<file path="config.mk">
export PLATFORM = ihp-sg13g2
export DESIGN_NAME = tt_um_byte_fifo
export DESIGN_NICKNAME = d
export VERILOG_FILES = /design/src/rtl/tt_um_byte_fifo.sv
export SDC_FILE = /design/constraint.sdc
export NUM_CORES = 1
export LEC_CHECK = 0
export BUFFER_PORTS_ARGS = -buffer_cell sg13g2_buf_2
export CAP_MARGIN = 20
export CORE_MARGIN = 18
export CORE_UTILIZATION = 35
export CTS_BUF_LIST = sg13g2_buf_16
export CTS_CLUSTER_SIZE = 4
export DETAILED_ROUTE_END_ITERATION = 12
export GPL_TIMING_DRIVEN = 0
export SLEW_MARGIN = 25
export SYNTH_ARGS = -nofsm -noshare
export SYNTH_HDL_FRONTEND = slang
export SYNTH_SLANG_ARGS = --single-unit
</file>
<file path="constraint.sdc">
create_clock -name clk -period 1.8 [get_ports clk]
set_clock_uncertainty 0.15 [all_clocks]
set_input_delay 0.18 -clock clk [delete_from_list [all_inputs] [get_ports clk]]
set_output_delay 0.18 -clock clk [all_outputs]
set_load 0.005 [all_outputs]
</file>
<file path="src/rtl/tt_um_byte_fifo.sv">
// ============================================================================
// Module      : tt_um_byte_fifo
// Description : 8-entry byte FIFO with synchronized edge-detected strobes,
//               show-ahead head output and sticky overflow/underflow flags.
// Revision    : 1.0 - initial release
// ============================================================================
`default_nettype none

module tt_um_byte_fifo #(
   parameter int DEPTH = 8
) (
   input  logic       clk,
   input  logic       rst_n,
   input  logic       ena,
   input  logic [7:0] ui_in,
   input  logic [7:0] uio_in,
   output logic [7:0] uo_out,
   output logic [7:0] uio_out,
   output logic [7:0] uio_oe
);

   localparam int c_AW = $clog2(DEPTH);
   localparam int c_CW = c_AW + 1;
   localparam logic [c_CW-1:0] c_FULL = c_CW'(DEPTH);

   logic [2:0]      r_s1, r_s2, r_s3;
   logic [c_AW-1:0] r_wr_ptr, r_rd_ptr;
   logic [c_CW-1:0] r_count;
   logic            r_ovf, r_udf;
   logic [7:0]      r_mem [DEPTH];

   logic [2:0] w_pulse;
   logic       w_wr_p, w_rd_p, w_clr_p;
   logic       w_full, w_empty;
   logic       w_do_wr, w_do_rd;
   logic       w_set_ovf, w_set_udf;
   logic       w_unused;

   // Strobe pins: two-flop synchronizer plus history flop for edge detection
   always_ff @(posedge clk or negedge rst_n) begin
      if (!rst_n) begin
         r_s1 <= 3'b000;
         r_s2 <= 3'b000;
         r_s3 <= 3'b000;
      end else begin
         r_s1 <= uio_in[2:0];
         r_s2 <= r_s1;
         r_s3 <= r_s2;
      end
   end

   assign w_pulse = r_s2 & ~r_s3;
   assign w_wr_p  = w_pulse[0];
   assign w_rd_p  = w_pulse[1];
   assign w_clr_p = w_pulse[2];

   assign w_full  = (r_count == c_FULL);
   assign w_empty = (r_count == '0);

   // A read alongside a write frees the head slot, so a full FIFO still accepts
   assign w_do_rd   = w_rd_p && !w_empty;
   assign w_do_wr   = w_wr_p && (!w_full || w_rd_p);
   assign w_set_ovf = w_wr_p && w_full && !w_rd_p;
   assign w_set_udf = w_rd_p && w_empty;

   always_ff @(posedge clk or negedge rst_n) begin
      if (!rst_n) begin
         r_wr_ptr <= '0;
         r_rd_ptr <= '0;
         r_count  <= '0;
         r_ovf    <= 1'b0;
         r_udf    <= 1'b0;
      end else begin
         if (w_do_wr) r_wr_ptr <= r_wr_ptr + c_AW'(1);
         if (w_do_rd) r_rd_ptr <= r_rd_ptr + c_AW'(1);
         case ({w_do_wr, w_do_rd})
            2'b10:   r_count <= r_count + c_CW'(1);
            2'b01:   r_count <= r_count - c_CW'(1);
            default: r_count <= r_count;
         endcase
         r_ovf <= w_set_ovf | (r_ovf & ~w_clr_p);
         r_udf <= w_set_udf | (r_udf & ~w_clr_p);
      end
   end

   // Storage is intentionally left unreset
   always_ff @(posedge clk) begin
      if (w_do_wr) r_mem[r_wr_ptr] <= ui_in;
   end

   assign uo_out   = w_empty ? 8'h00 : r_mem[r_rd_ptr];
   assign uio_out  = {r_udf, r_ovf, w_empty, w_full, 4'b0000};
   assign uio_oe   = 8'hF0;

   assign w_unused = &{1'b0, ena, uio_in[7:3]};

endmodule

`default_nettype wire

</file>
==> results.md, run 1 <==
Run status:
- The flow ran to the end, but the final reports show violations.
- The checks that failed: max-fanout violations.

Layout:
- For this run, the number of standard cells in the final layout without fillers is about 490.
- The post-layout utilization of the core is about 45%.
- The area growth from synthesis to layout is 25.2%.
- The design area is 0.00906 sq mm.
- The number of nets at the end of the flow is around 500.
- The number of antenna cells inserted is 0.
- Of the cells placed in the final design, the portion with a size suffix greater than 1 is between 10 and 15%.

Global routing:
- The global routing stage identified its most utilized layer as Metal2.
- The number of global-route vias before repair is between 2k and 3k.
- The first global-routing pass estimated 21.1 mm of wire.
- For this run, global-route usage on Metal2 was measured as 14.7%.
- The initial antenna violation count is 0.
- After global routing the overflow that remains totals 0.
- Global routing used ~6% of the available tracks.
- The fraction of Metal3 tracks used by global routing is approximately a tenth.
- The maximum number of pins on one net before global-route repair is 17.
- The global routing usage on Metal4 is 0.252%.

Placement:
- Including well taps, the total number of placed cells is 457.
- The post-detailed-placement cell area is between 0.008 and 0.009 sq mm.
- The routability-driven placement congestion ratio is 0.463.
- Input and output buffers added on the ports amount to 24.
- The HPWL after detailed placement is between 9 and 10 mm.

Setup path:
- The critical path goes through buf_2, buf_4, buf_1, buf_2, o21ai_1, a22oi_1, and2_1, buf_2.
- STA classifies the critical path endpoint as a primary output.
- The slowest stage of the critical path is the sg13g2_dfrbpq_1 cell.
- The library cell appearing most often on the critical path is sg13g2_buf_2.
- The launching element type of the critical path is a flop.
- On the worst path, the slowest cell contributes a delay of around 190 ps.
- Along the worst path, the maximum fanout reaches 8.
- For the worst setup path, the data required time is 1470 ps.
- The startpoint-to-endpoint class of the critical path is reg -> out.
- The arrival time at the worst endpoint is about 1400 ps.

Clocking:
- The root buffer cell chosen for the clock tree is sg13g2_buf_16.
- The total clock sinks is 85.
- The number of buffers inserted by post-CTS setup repair is 0.
- The clock reaches the later pin of the worst-skew pair after 210 ps.
- The clock-pin slew on the worst setup and hold paths is approximately 20 ps.
- In this run the number of H-tree levels came out at 4.
- TritonCTS built the clock tree.
- The worst-case clock buffer depth is 2.
- Clock tree synthesis inserted a total of 17 buffers.

Timing:
- The fraction of the cycle the final worst path needs is between 90 and 100%.
- The total count of hold-check failures in the final report was 0.
- In this run the tightest slew margin relative to its limit is approximately four fifths.
- The maximum operating frequency is ~590 MHz.
- The slew at the pin closest to its max-slew limit is 496 ps.
- On the final layout, the worst hold slack is a little over 40 ps.
- The max-slew violation count is 0.
- Setup repair after global routing could not meet its margin everywhere.
- The max-fanout violation count is 1.
- The shortest period the worst path allows is between 1500 and 2000 ps.
- Setup violations remaining at the end of the flow were counted as 0.

Yosys:
- The most instantiated library cell after synthesis is sg13g2_dfrbpq_1.
- The commonest cells after synthesis are 85 x sg13g2_dfrbpq_1, 65 x sg13g2_mux2_1, 37 x sg13g2_o21ai_1.
- By area the synthesized netlist is led by sg13g2_dfrbpq_1 58%, sg13g2_mux2_1 16%, sg13g2_o21ai_1 4.6%.
- The synthesized design spends more area on one cell type than any other, namely sg13g2_dfrbpq_1.
- Averaged over all synthesized cells, the footprint is 21.1 sq um.
- The post-synthesis instance area is just over 0.007 sq mm.
- Of the post-synthesis cell area, the dominant cell type holds about 58%.
- The number of different library cells used by synthesis comes to 33.
- The prevailing post-synth register cell is sg13g2_dfrbpq_1.
- Sequential cells were found to cover roughly 58% of the synthesized design area.
- After synthesis the netlist holds a flip-flop and latch count of between 80 and 90.
- After technology mapping, the gate count stands at around 340.
- For this run, the number of Yosys warnings is 1.

Die:
- Pin placement for this block handled between 40 and 50 I/O pins.
- The floorplan core area is ~0.02 sq mm.
- The starting density of the core is between 30% and 40%.
- The die covers about 0.032 sq mm.
- The chip width is ~180 um.
- During tapcell insertion the tool placed 0 well taps.
- From bottom edge to top edge, the die measures 180 um.
- Row generation in the floorplan step produced 37 rows.

Power:
- The analysis attributes to cell leakage a power of ~0.76 uW.
- Dividing total power by cell area gives a power density of roughly 890 mW/mm^2.
- The maximum vdd ir drop is about 29 mV.

Route:
- The average detailed-routed wire length per instance is 27.8 um.
- The DRC violations left is 0.
- In this run, the number of DRC markers left after iteration 0 of detailed routing was between 150 and 200.
- The detailed-route via count is around 2.8k.
- The mean number of vias per cell is 5.78.
- The number of nets still failing antenna checks after routing is 0.
- The final layout contains routed wiring with a total length of around 14 mm.
- The first TritonRoute pass finished after 4 iterations.

Flow run:
- Max-cap violations in this run came to 0.

Hold path:
- The path category of the worst min-delay check is reg -> reg.
-- cells by family (layout without fill, tap and decap cells) --
logic type	Yosys count	in the layout	share of synthesized area [%]
other	2	76	0.201
AOI/OAI and AO/OA	58	58	8.10
and+or+nand+nor	84	84	11.2
muxes	65	65	16.3
buffers and inverters	41	113	4.99
DFF	85	85	57.6
xor gates and xnor gates	8	8	1.61
-- metrics by stage --
stage | setup slack [ps] | setup TNS, ps | total power [uW]
finish | 95.2 | 0 | 8070
global route | -12.8 | -12.8 | 8450
CTS | 14.6 | 0 | 8080
detailed placement | 72.2 | 0 | 6020
global placement | 306 | 0 | 5880
floorplan | 628 | 0 | 5270
-- layer usage --
| layer | part of all wire [%] | wire length [um] |
|---|---|---|
| Metal2 | 51 | 6970 |
| Metal3 | 45 | 6120 |
| Metal4 | 3.7 | 509 |
| Metal5 | 0 | 0 |
-- where the power goes --
group          internal (uW)  switching (uW)
registers               3680             303
logic                   1110             973
clock network           1380             618
total                   6170            1890
-- timing repair --
action	4_1_cts	5_1_grt
hold endpoints to repair	4	0
pin swaps	0	2
gates cloned	0	0
endpoints found under the setup margin	7	6
hold buffers	4	0
gates resized for setup	9	8
-- layout make-up --
class	count	area (sq um)
Buffer	37	347
Clock buffer	17	771
Clock inverter	11	59.9
Fill cell	1129	11000
Inverter	4	21.8
Multi-Input combinational cell	215	2710
Sequential cell	85	4160
Tie cell	76	552
Timing Repair Buffer	44	437
-- worst paths after layout --
check / from / end / slack [ps] / cells past startpoint
setup / recovery: r_rd_ptr[1] / uo_out[1] / 100 / 8
max in group asynchronous: rst_n / r_s1[1] / 680 / 4
min in group asynchronous: rst_n / r_rd_ptr[2] / 370 / 2
hold reg to reg: r_s1[0] / r_s2[0] / 40 / 0
hold / removal: r_s1[0] / r_s2[0] / 40 / 0
setup reg to reg: r_count[0] / r_mem[0][2] / 170 / 9
-- placed cells by master (no fill, tap or decap), types with 14 or more instances in the layout --
cell type / netlist / routed
sg13g2_buf_1: 25 / 31
sg13g2_buf_16: 0 / 17
sg13g2_buf_2: 3 / 32
sg13g2_buf_4: 9 / 14
sg13g2_dfrbpq_1: 85 / 85
sg13g2_inv_1: 4 / 15
sg13g2_mux2_1: 65 / 65
sg13g2_nand2b_1: 33 / 33
sg13g2_o21ai_1: 37 / 37
sg13g2_tiehi: 1 / 68
-- sequential cells by signal, summed over array words and instances (netlist names) --
name	flops
r_mem	64
r_count	4
r_rd_ptr	3
r_s1	3
r_s2	3
r_s3	3
r_wr_ptr	3
r_ovf	1
r_udf	1
-- worst max-delay path, delay by kind of cell, from the launching register on --
family                 cells  cell delay [ps]
AO/OA/AOI/OAI              2              210
flip-flops                 1              190
AND/OR/NAND/NOR            1              130
buffers and inverters      5              630
Note: power is estimated with default switching activity, not from simulation.
==> run 2: changes to the inputs <==
CELL_PAD_IN_SITES_DETAIL_PLACEMENT = 0   (was default)
CELL_PAD_IN_SITES_GLOBAL_PLACEMENT = 2   (was default)
CORE_UTILIZATION = 46   (was 35)
CTS_BUF_LIST = sg13g2_buf_8   (was sg13g2_buf_16)
PLACE_DENSITY_LB_ADDON = 0.1   (was default)
==> run 2 against run 1 <==
The flow still finishes with violations (max-fanout violations). Critical path type unchanged. Largest power group unchanged. Cell count is 0.20% higher. Clock power is 40% lower. Die area is 19% lower. First-iteration DRC count is 24% lower. Non-clock buffer count is 1 higher. Count of clock-buffer cells in the layout stayed put. Total power is 9.5% lower. Combinational power is 2% higher. Register-to-register slack better by 60 ps. Critical endpoint is now uo_out[4]. Fmax is 0.73% higher.
==> results.md, run 2 (synthesis results as in run 1) <==
Run status:
- The flow ran to the end, but the final reports show violations.
- The final reports fail on max-fanout violations.

Setup path:
- The launching element type of the critical path is a flop.
- The required arrival time at the worst endpoint is 1470 ps (about the same).
- The origin of the worst setup path is r_rd_ptr[1].
- The worst setup slack for register-to-register paths is 230 ps (+60 ps).
- The cell depth of the worst setup path is 8 (unchanged).
- The largest incremental delay on the critical path was 190 ps (about the same).
- The arrival time at the worst endpoint is 1360 ps (about the same).
- The number of buffers and inverters on the critical path came to 5 (unchanged).
- The highest net fanout along the worst path is 8 (unchanged).
- The startpoint identified for the worst register-to-register timing path is r_count[0].
- The startpoint-to-endpoint class of the critical path is reg -> out.
- The end of the worst register-to-register path is r_mem[1][0].
- The family with the most delay on the worst path is buffers and inverters.
- The signal on the critical path passes through buf_2, buf_8, buf_2, buf_4, o21ai_1, a221oi_1, and2_1, buf_2.
- The destination of the critical timing path is uo_out[4].
- The slowest library cell on the worst path is sg13g2_dfrbpq_1.
- The depth of the worst register-to-register path was 9 (unchanged).
- The library cell appearing most often on the critical path is sg13g2_buf_2.
- STA classifies the critical path endpoint as a primary output.

Layout:
- The most common cell after layout, fill and taps aside is sg13g2_dfrbpq_1.
- The number of antenna cells inserted came to 0 (unchanged).
- The register with the highest flop count is r_mem.
- The flip-flop and latch area is 0.00416 sq mm (unchanged).
- The design area is 0.00873 sq mm (-3.7%).
- The total area of multi-input combinational cells is 0.00271 sq mm (about the same).
- The fill cell total of the finished layout is 803 (-29%).
- The top cell types in the final layout, fill and taps aside, are 85 x sg13g2_dfrbpq_1, 68 x sg13g2_tiehi, 65 x sg13g2_mux2_1, 37 x sg13g2_o21ai_1.
- The number of non-filler instances in the completed layout is 490 (+0.20%).
- The area growth from synthesis to layout is 20.6%.
- The number of flip-flops under the largest register name is 64 (unchanged).
- The number of nets at the end of the flow is 500 (+0.20%).
- The largest registers in the layout are r_mem: 64 flops, r_count: 4 flops.
- The share of post-route cells with drive strength above 1 came to 15.1% (+0.38 points).

Route:
- The final wirelength came to 13.2 mm (-3.1%).
- The average detailed-routed wire length per instance is 26.9 um (-3.3%).
- The DRC violations left is 0 (unchanged).
- The number of iterations in the first detailed-routing pass came to 4 (unchanged).
- The number of nets still failing antenna checks after routing is 0 (unchanged).
- The mean number of vias per cell is 5.49 (-4.9%).
- The number of violations reported at the end of detailed-routing iteration 0 is 116 (-24%).
- The detailed-route via count is 2,691 (-4.7%).

Timing:
- The worst slew margin relative to its limit is 83.0% (+2.8 points).
- The slew at the pin closest to its max-slew limit is 427 ps (-69.0 ps).
- The max-slew violation count is 0 (unchanged).
- The fraction of the cycle the final worst path needs was 94.0% (-0.69 points).
- The maximum operating frequency is 591 MHz (+0.73%).
- The max-fanout violation count is 1 (unchanged).
- The total count of hold-check failures in the final report came to 0 (unchanged).
- The shortest period the worst path allows was 1690 ps (-12.4 ps).
- The setup-violating endpoint count in the final report is 0 (unchanged).
- Setup repair after global routing left no endpoint under its margin.

Placement:
- The routability-driven placement congestion ratio is 0.465 (+0.37%).
- The HPWL after detailed placement is 9.47 mm (-1.2%).
- The post-detailed-placement cell area is 0.00810 sq mm (unchanged).
- The total placed cells including tap cells is 457 (unchanged).
- The total of buffers placed on input and output ports is 24 (unchanged).

Die:
- The die outline area is 0.0261 sq mm (-19%).
- The overall die height was 161 um (-10%).
- The number of tap cells added at floorplan is 0 (unchanged).
- The number of placement rows is 32 (-14%).
- The I/O pin count was 43 (unchanged).
- The chip width is 161 um (-10%).
- The starting density of the core came to 47.9% (+12 points).
- The floorplan core area came to 0.0151 sq mm (-25%).

Clocking:
- The clock-pin slew on the worst setup and hold paths is 30 ps (about the same).
- The total clock sinks is 85 (unchanged).
- The clock buffer count from CTS is 17 (unchanged).
- The cell sitting at the root of the clock tree is a sg13g2_buf_8.
- The worst-skew pair later-pin latency came to 230 ps (+20 ps).
- The worst-case clock buffer depth is 2 (unchanged).
- The clock tree from TritonCTS is done.
- The maximum level of the CTS H-tree is 4 (unchanged).

Flow run:
- The max-capacitance violation count is 0 (unchanged).

Global routing:
- The global-route usage over all layers is 7.31% (+1.3 points).
- The number of global-route vias before repair is 2,935 (-2.1%).
- The maximum number of pins on one net before global-route repair is 17 (unchanged).
- The global-route wire length before repair is 20.6 mm (-2.6%).
- The initial antenna violation count is 0 (unchanged).
- The sum of overflow across all layers after global routing is 0 (unchanged).

Hold path:
- The worst hold path begins at r_s1[1].
- The min-delay analysis places its worst path in the category reg -> reg.

Power:
- The power density over cell area is 837 mW/mm^2 (-6.0%).
- The overall power after layout was 7300 uW (-9.5%).
- The maximum vdd ir drop is 9.98 mV (-65%).
- The static power due to leakage is 0.450 uW (-41%).
run 2: worst min path at each step:
stage                          to  cells after the start
after detailed placement  r_s2[1]                      0
after floorplan           r_s2[0]                      0
final                     r_s2[1]                      0
after CTS                 r_s2[2]                      0
after global placement    r_s2[1]                      0
after global routing      r_s2[1]                      0
run 2: worst reg2reg max path, delay by kind of cell, from the launching register on:
family        cells  stage delay (ps)
flops             1              170
buf+inv           5              600
mux               1              180
simple gates      3              340
run 2: timing repair:
| action | in CTS | in global routing |
|---|---|---|
| setup endpoints to repair | 8 | 8 |
| pin swaps | 1 | 3 |
| resized for setup | 15 | 8 |
| setup buffers | 0 | 2 |
| hold endpoints to repair | 3 | 0 |
| hold buffers | 3 | 0 |
run 2: layer usage:
metal / share of wire, % / routed length, um / GRT usage, %
Metal5: 0 / 0 / 0
Metal2: 54 / 7100 / 18.6
Metal3: 44 / 5820 / 11.5
Metal4: 1.9 / 255 / 0
run 2: cell type report:
cell class	instances	area share [%]
plain buffers	37	4.10
clock inverters	11	0.686
repair buffers	45	5.28
inverters	4	0.250
multi-input cells	215	31.0
tie cells	76	6.32
flip-flops and latches	85	47.7
clock buffers	17	4.60
run 2: report_power, final:
part / switching [uW] / internal (uW) / total (uW)
Clock: 495 / 705 / 1200
Combinational: 971 / 1160 / 2130
Sequential: 299 / 3680 / 3980
run 2: metrics by stage:
stage | hold WS [ps] | setup WS (ps) | utilization (%) | TNS [ps]
6_report | 42.8 | 108 | 57.8 | 0
3_3_place_gp | 34.1 | 270 | 52.9 | 0
3_5_place_dp | 34.2 | -26.8 | 53.7 | -51.2
2_1_floorplan | 33.6 | 628 | - | 0
4_1_cts | 42.7 | 4.42 | 57.4 | 0
5_1_grt | 45.3 | 3.28 | 57.8 | 0
==> run 3: changes to the inputs <==
HOLD_SLACK_MARGIN = 0.02   (was default)
PLACE_DENSITY = 0.89   (was default)
PLACE_DENSITY_LB_ADDON = default   (was 0.1)
==> run 3 against run 2 <==
The run still ends with max-fanout violations unresolved. Cell count stayed put. First-iteration DRC count increased by 10%. Sequential power barely moved. Total power about the same. Largest power group unchanged. Highest routed layer unchanged.
==> results.md, run 3 (synthesis results as in run 1) <==
Clocking:
- The clock buffer count from CTS is 17 (unchanged).
- In this run the clock root is driven by a sg13g2_buf_8.
- The clock-pin slew on the worst setup and hold paths is 30 ps (about the same).
- The worst-case clock buffer depth is 2 (unchanged).
- TritonCTS built the clock tree.
- The total clock sinks was 85 (unchanged).
- The worst-skew pair later-pin latency is 230 ps (about the same).
- The maximum level of the CTS H-tree was 4 (unchanged).

Layout:
- The number of nets at the end of the flow is 500 (unchanged).
- In the layout the commonest cells are 85 x sg13g2_dfrbpq_1, 68 x sg13g2_tiehi, 65 x sg13g2_mux2_1, 37 x sg13g2_o21ai_1.
- Ranked by flip-flop count, first place goes to r_mem.
- The most common cell after layout, fill and taps aside is sg13g2_dfrbpq_1.
- The post-layout utilization of the core is 57.8% (about the same).
- The number of non-filler instances in the completed layout is 490 (unchanged).
- The number of flip-flops under the largest register name is 64 (unchanged).
- The area overhead of the layout relative to synthesis is 20.6% (about the same).
- The share of post-route cells with drive strength above 1 is 14.7% (-0.41 points).
- The fill cell total of the finished layout is 811 (+1.0%).
- The number of antenna cells inserted was 0 (unchanged).
- In the final layout, the registers with the most flip-flops are r_mem: 64 flops, r_count: 4 flops.
- The design area was 0.00872 sq mm (about the same).

Setup path:
- The startpoint-to-endpoint class of the critical path is reg -> out.
- The worst register-to-register path begins at r_count[0].
- The number of buffers and inverters on the critical path is 2 (-3).
- The worst setup slack for register-to-register paths is 180 ps (-50 ps).
- The largest incremental delay on the critical path is 450 ps (+260 ps).
- The depth of the worst register-to-register path is 9 (unchanged).
- The worst setup path is captured at a primary output.
- The arrival time at the worst endpoint is 1350 ps (about the same).
- The highest net fanout along the worst path came to 8 (unchanged).
- The launching element type of the critical path is a flop.
- The kind of cell with the highest combined delay along the critical path is simple AND/OR/NAND/NOR gates.
- The required arrival time at the worst endpoint is 1470 ps (about the same).
- The critical path goes through buf_1, nor2b_1, a221oi_1, and2_1, buf_2.
- On the critical path, the stage with the largest delay is an instance of sg13g2_nor2b_1.
- The cell depth of the worst setup path is 5 (-3).
- The end of the worst register-to-register path is r_mem[0][3].

Die:
- The number of tap cells added at floorplan is 0 (unchanged).
- The floorplan core area came to 0.0151 sq mm (unchanged).
- The number of placement rows was 32 (unchanged).
- The die outline area is 0.0261 sq mm (unchanged).
- The chip width was 161 um (unchanged).
- The starting density of the core is 47.9% (unchanged).
- The I/O pin count came to 43 (unchanged).
- The overall die height came to 161 um (unchanged).

Global routing:
- The global-route wire length before repair is 20.9 mm (+1.6%).
- The global-route usage over all layers is 7.40% (+0.084 points).
- The sum of overflow across all layers after global routing is 0 (unchanged).
- The number of global-route vias before repair is 3,023 (+3.0%).
- The maximum number of pins on one net before global-route repair was 17 (unchanged).
- The initial antenna violation count is 0 (unchanged).

Power:
- The combinational fraction of design power came to 29.0% (about the same).
- The reported net switching power is 1770 uW (+0.26%).
- The static power due to leakage is 0.449 uW (-0.12%).
- The share of total power consumed by net switching is 24.2% (+0.066 points).
- The share of power burned in registers came to 54.5% (about the same).
- The proportion of power drawn by the clock network came to 16.5% (about the same).
- The internal power component was 5530 uW (about the same).
- The maximum vdd ir drop is 12.6 mV (+27%).
- The power density over cell area was 837 mW/mm^2 (about the same).

Route:
- The number of violations reported at the end of detailed-routing iteration 0 is 128 (+10%).
- The number of iterations in the first detailed-routing pass is 4 (unchanged).
- The final wirelength is 13.3 mm (+0.74%).
- The average detailed-routed wire length per instance came to 27.1 um (+0.74%).
- The mean number of vias per cell is 5.60 (+2.0%).
- The number of nets still failing antenna checks after routing is 0 (unchanged).
- The DRC violations left came to 0 (unchanged).
- The detailed-route via count is 2,744 (+2.0%).

Run status:
- The final reports fail on max-fanout violations.
- The run finished, with violations left.

Placement:
- The HPWL after detailed placement is 9.46 mm (-0.10%).
- The total placed cells including tap cells is 457 (unchanged).
- The routability-driven placement congestion ratio is 0.477 (+2.6%).
- The post-detailed-placement cell area is 0.00810 sq mm (unchanged).
- The total of buffers placed on input and output ports is 24 (unchanged).

Timing:
- The shortest period the worst path allows was 1680 ps (-10.8 ps).
- The worst slew margin relative to its limit is 78.2% (-4.8 points).
- The final-layout setup total negative slack is 0 ps (unchanged).
- The total count of hold-check failures in the final report is 0 (unchanged).
- The setup-violating endpoint count in the final report is 0 (unchanged).
- The slew at the pin closest to its max-slew limit is 546 ps (+119 ps).
- The fraction of the cycle the final worst path needs is 93.4% (-0.60 points).
- The max-slew violation count is 0 (unchanged).
- The tightest hold margin is 44.4 ps (+1.59 ps).
- The maximum operating frequency came to 595 MHz (+0.64%).
- The max-fanout violation count was 1 (unchanged).
- Setup repair after global routing could not meet its margin everywhere.

Hold path:
- The instance count along the most critical hold path is 0 (unchanged).
- In this run the worst hold path is classified as reg -> reg.
- The endpoint with the worst hold slack is r_s2[1].
- The worst hold path begins at r_s1[1].

Flow run:
- The max-capacitance violation count is 0 (unchanged).
-- run 3: cell types whose count changed in the layout (fill, tap and decap cells not counted) --
cell / delta
sg13g2_buf_2: -2
sg13g2_buf_1: +2
-- run 3: how the worst max path moves through the flow --
stage	from	slack, ps	to
2_1_floorplan	r_count[0]	630	r_mem[6][0]
3_3_place_gp	r_rd_ptr[1]	280	uo_out[1]
3_5_place_dp	r_rd_ptr[1]	20	uo_out[1]
4_1_cts	r_rd_ptr[1]	0.5	uo_out[4]
5_1_grt	r_rd_ptr[1]	-10	uo_out[4]
6_report	r_rd_ptr[0]	120	uo_out[1]
-- run 3: cell type report --
class,count,area [sq um],area share (%)
flip-flops and latches,85,4160,47.7
clock inverters,11,59.9,0.686
multi-input cells,215,2710,31.1
repair buffers,45,468,5.37
tie cells,76,552,6.32
plain buffers,37,347,3.97
inverters,4,21.8,0.250
clock buffers,17,401,4.60
-- run 3: metrics by stage --
step                      setup slack (ps)  power, uW
after detailed placement              16.0       6010
after floorplan                        628       5270
after global placement                 277       5890
final                                  118       7300
after global routing                 -10.1       7710
after CTS                            0.535       7270
-- run 3: routing by layer --
layer	vias up	GRT usage [%]	share of wire [%]	wire length [um]
Metal5	-	0	0	0
Metal4	0	0	0.81	108
Metal3	29	12.4	47	6210
Metal2	1242	17.8	52	6960
Metal1	1473	-	-	-
-- run 3: repair_timing --
item | CTS | global route
hold buffers | 3 | 0
setup buffers | 0 | 2
gates cloned | 0 | 0
pin swaps | 0 | 4
endpoints found under the hold margin | 3 | 0
resized for setup | 12 | 9
endpoints found under the setup margin | 8 | 8
-- run 3: power groups by stage --
stage          registers, uW  clock network (uW)  logic, uW
6_report                3980                1210       2120
3_3_place_gp            3980                   0       1910
4_1_cts                 3980                1230       2060
5_1_grt                 4050                1300       2360
2_1_floorplan           3900                   0       1370
3_5_place_dp            4010                   0       2010
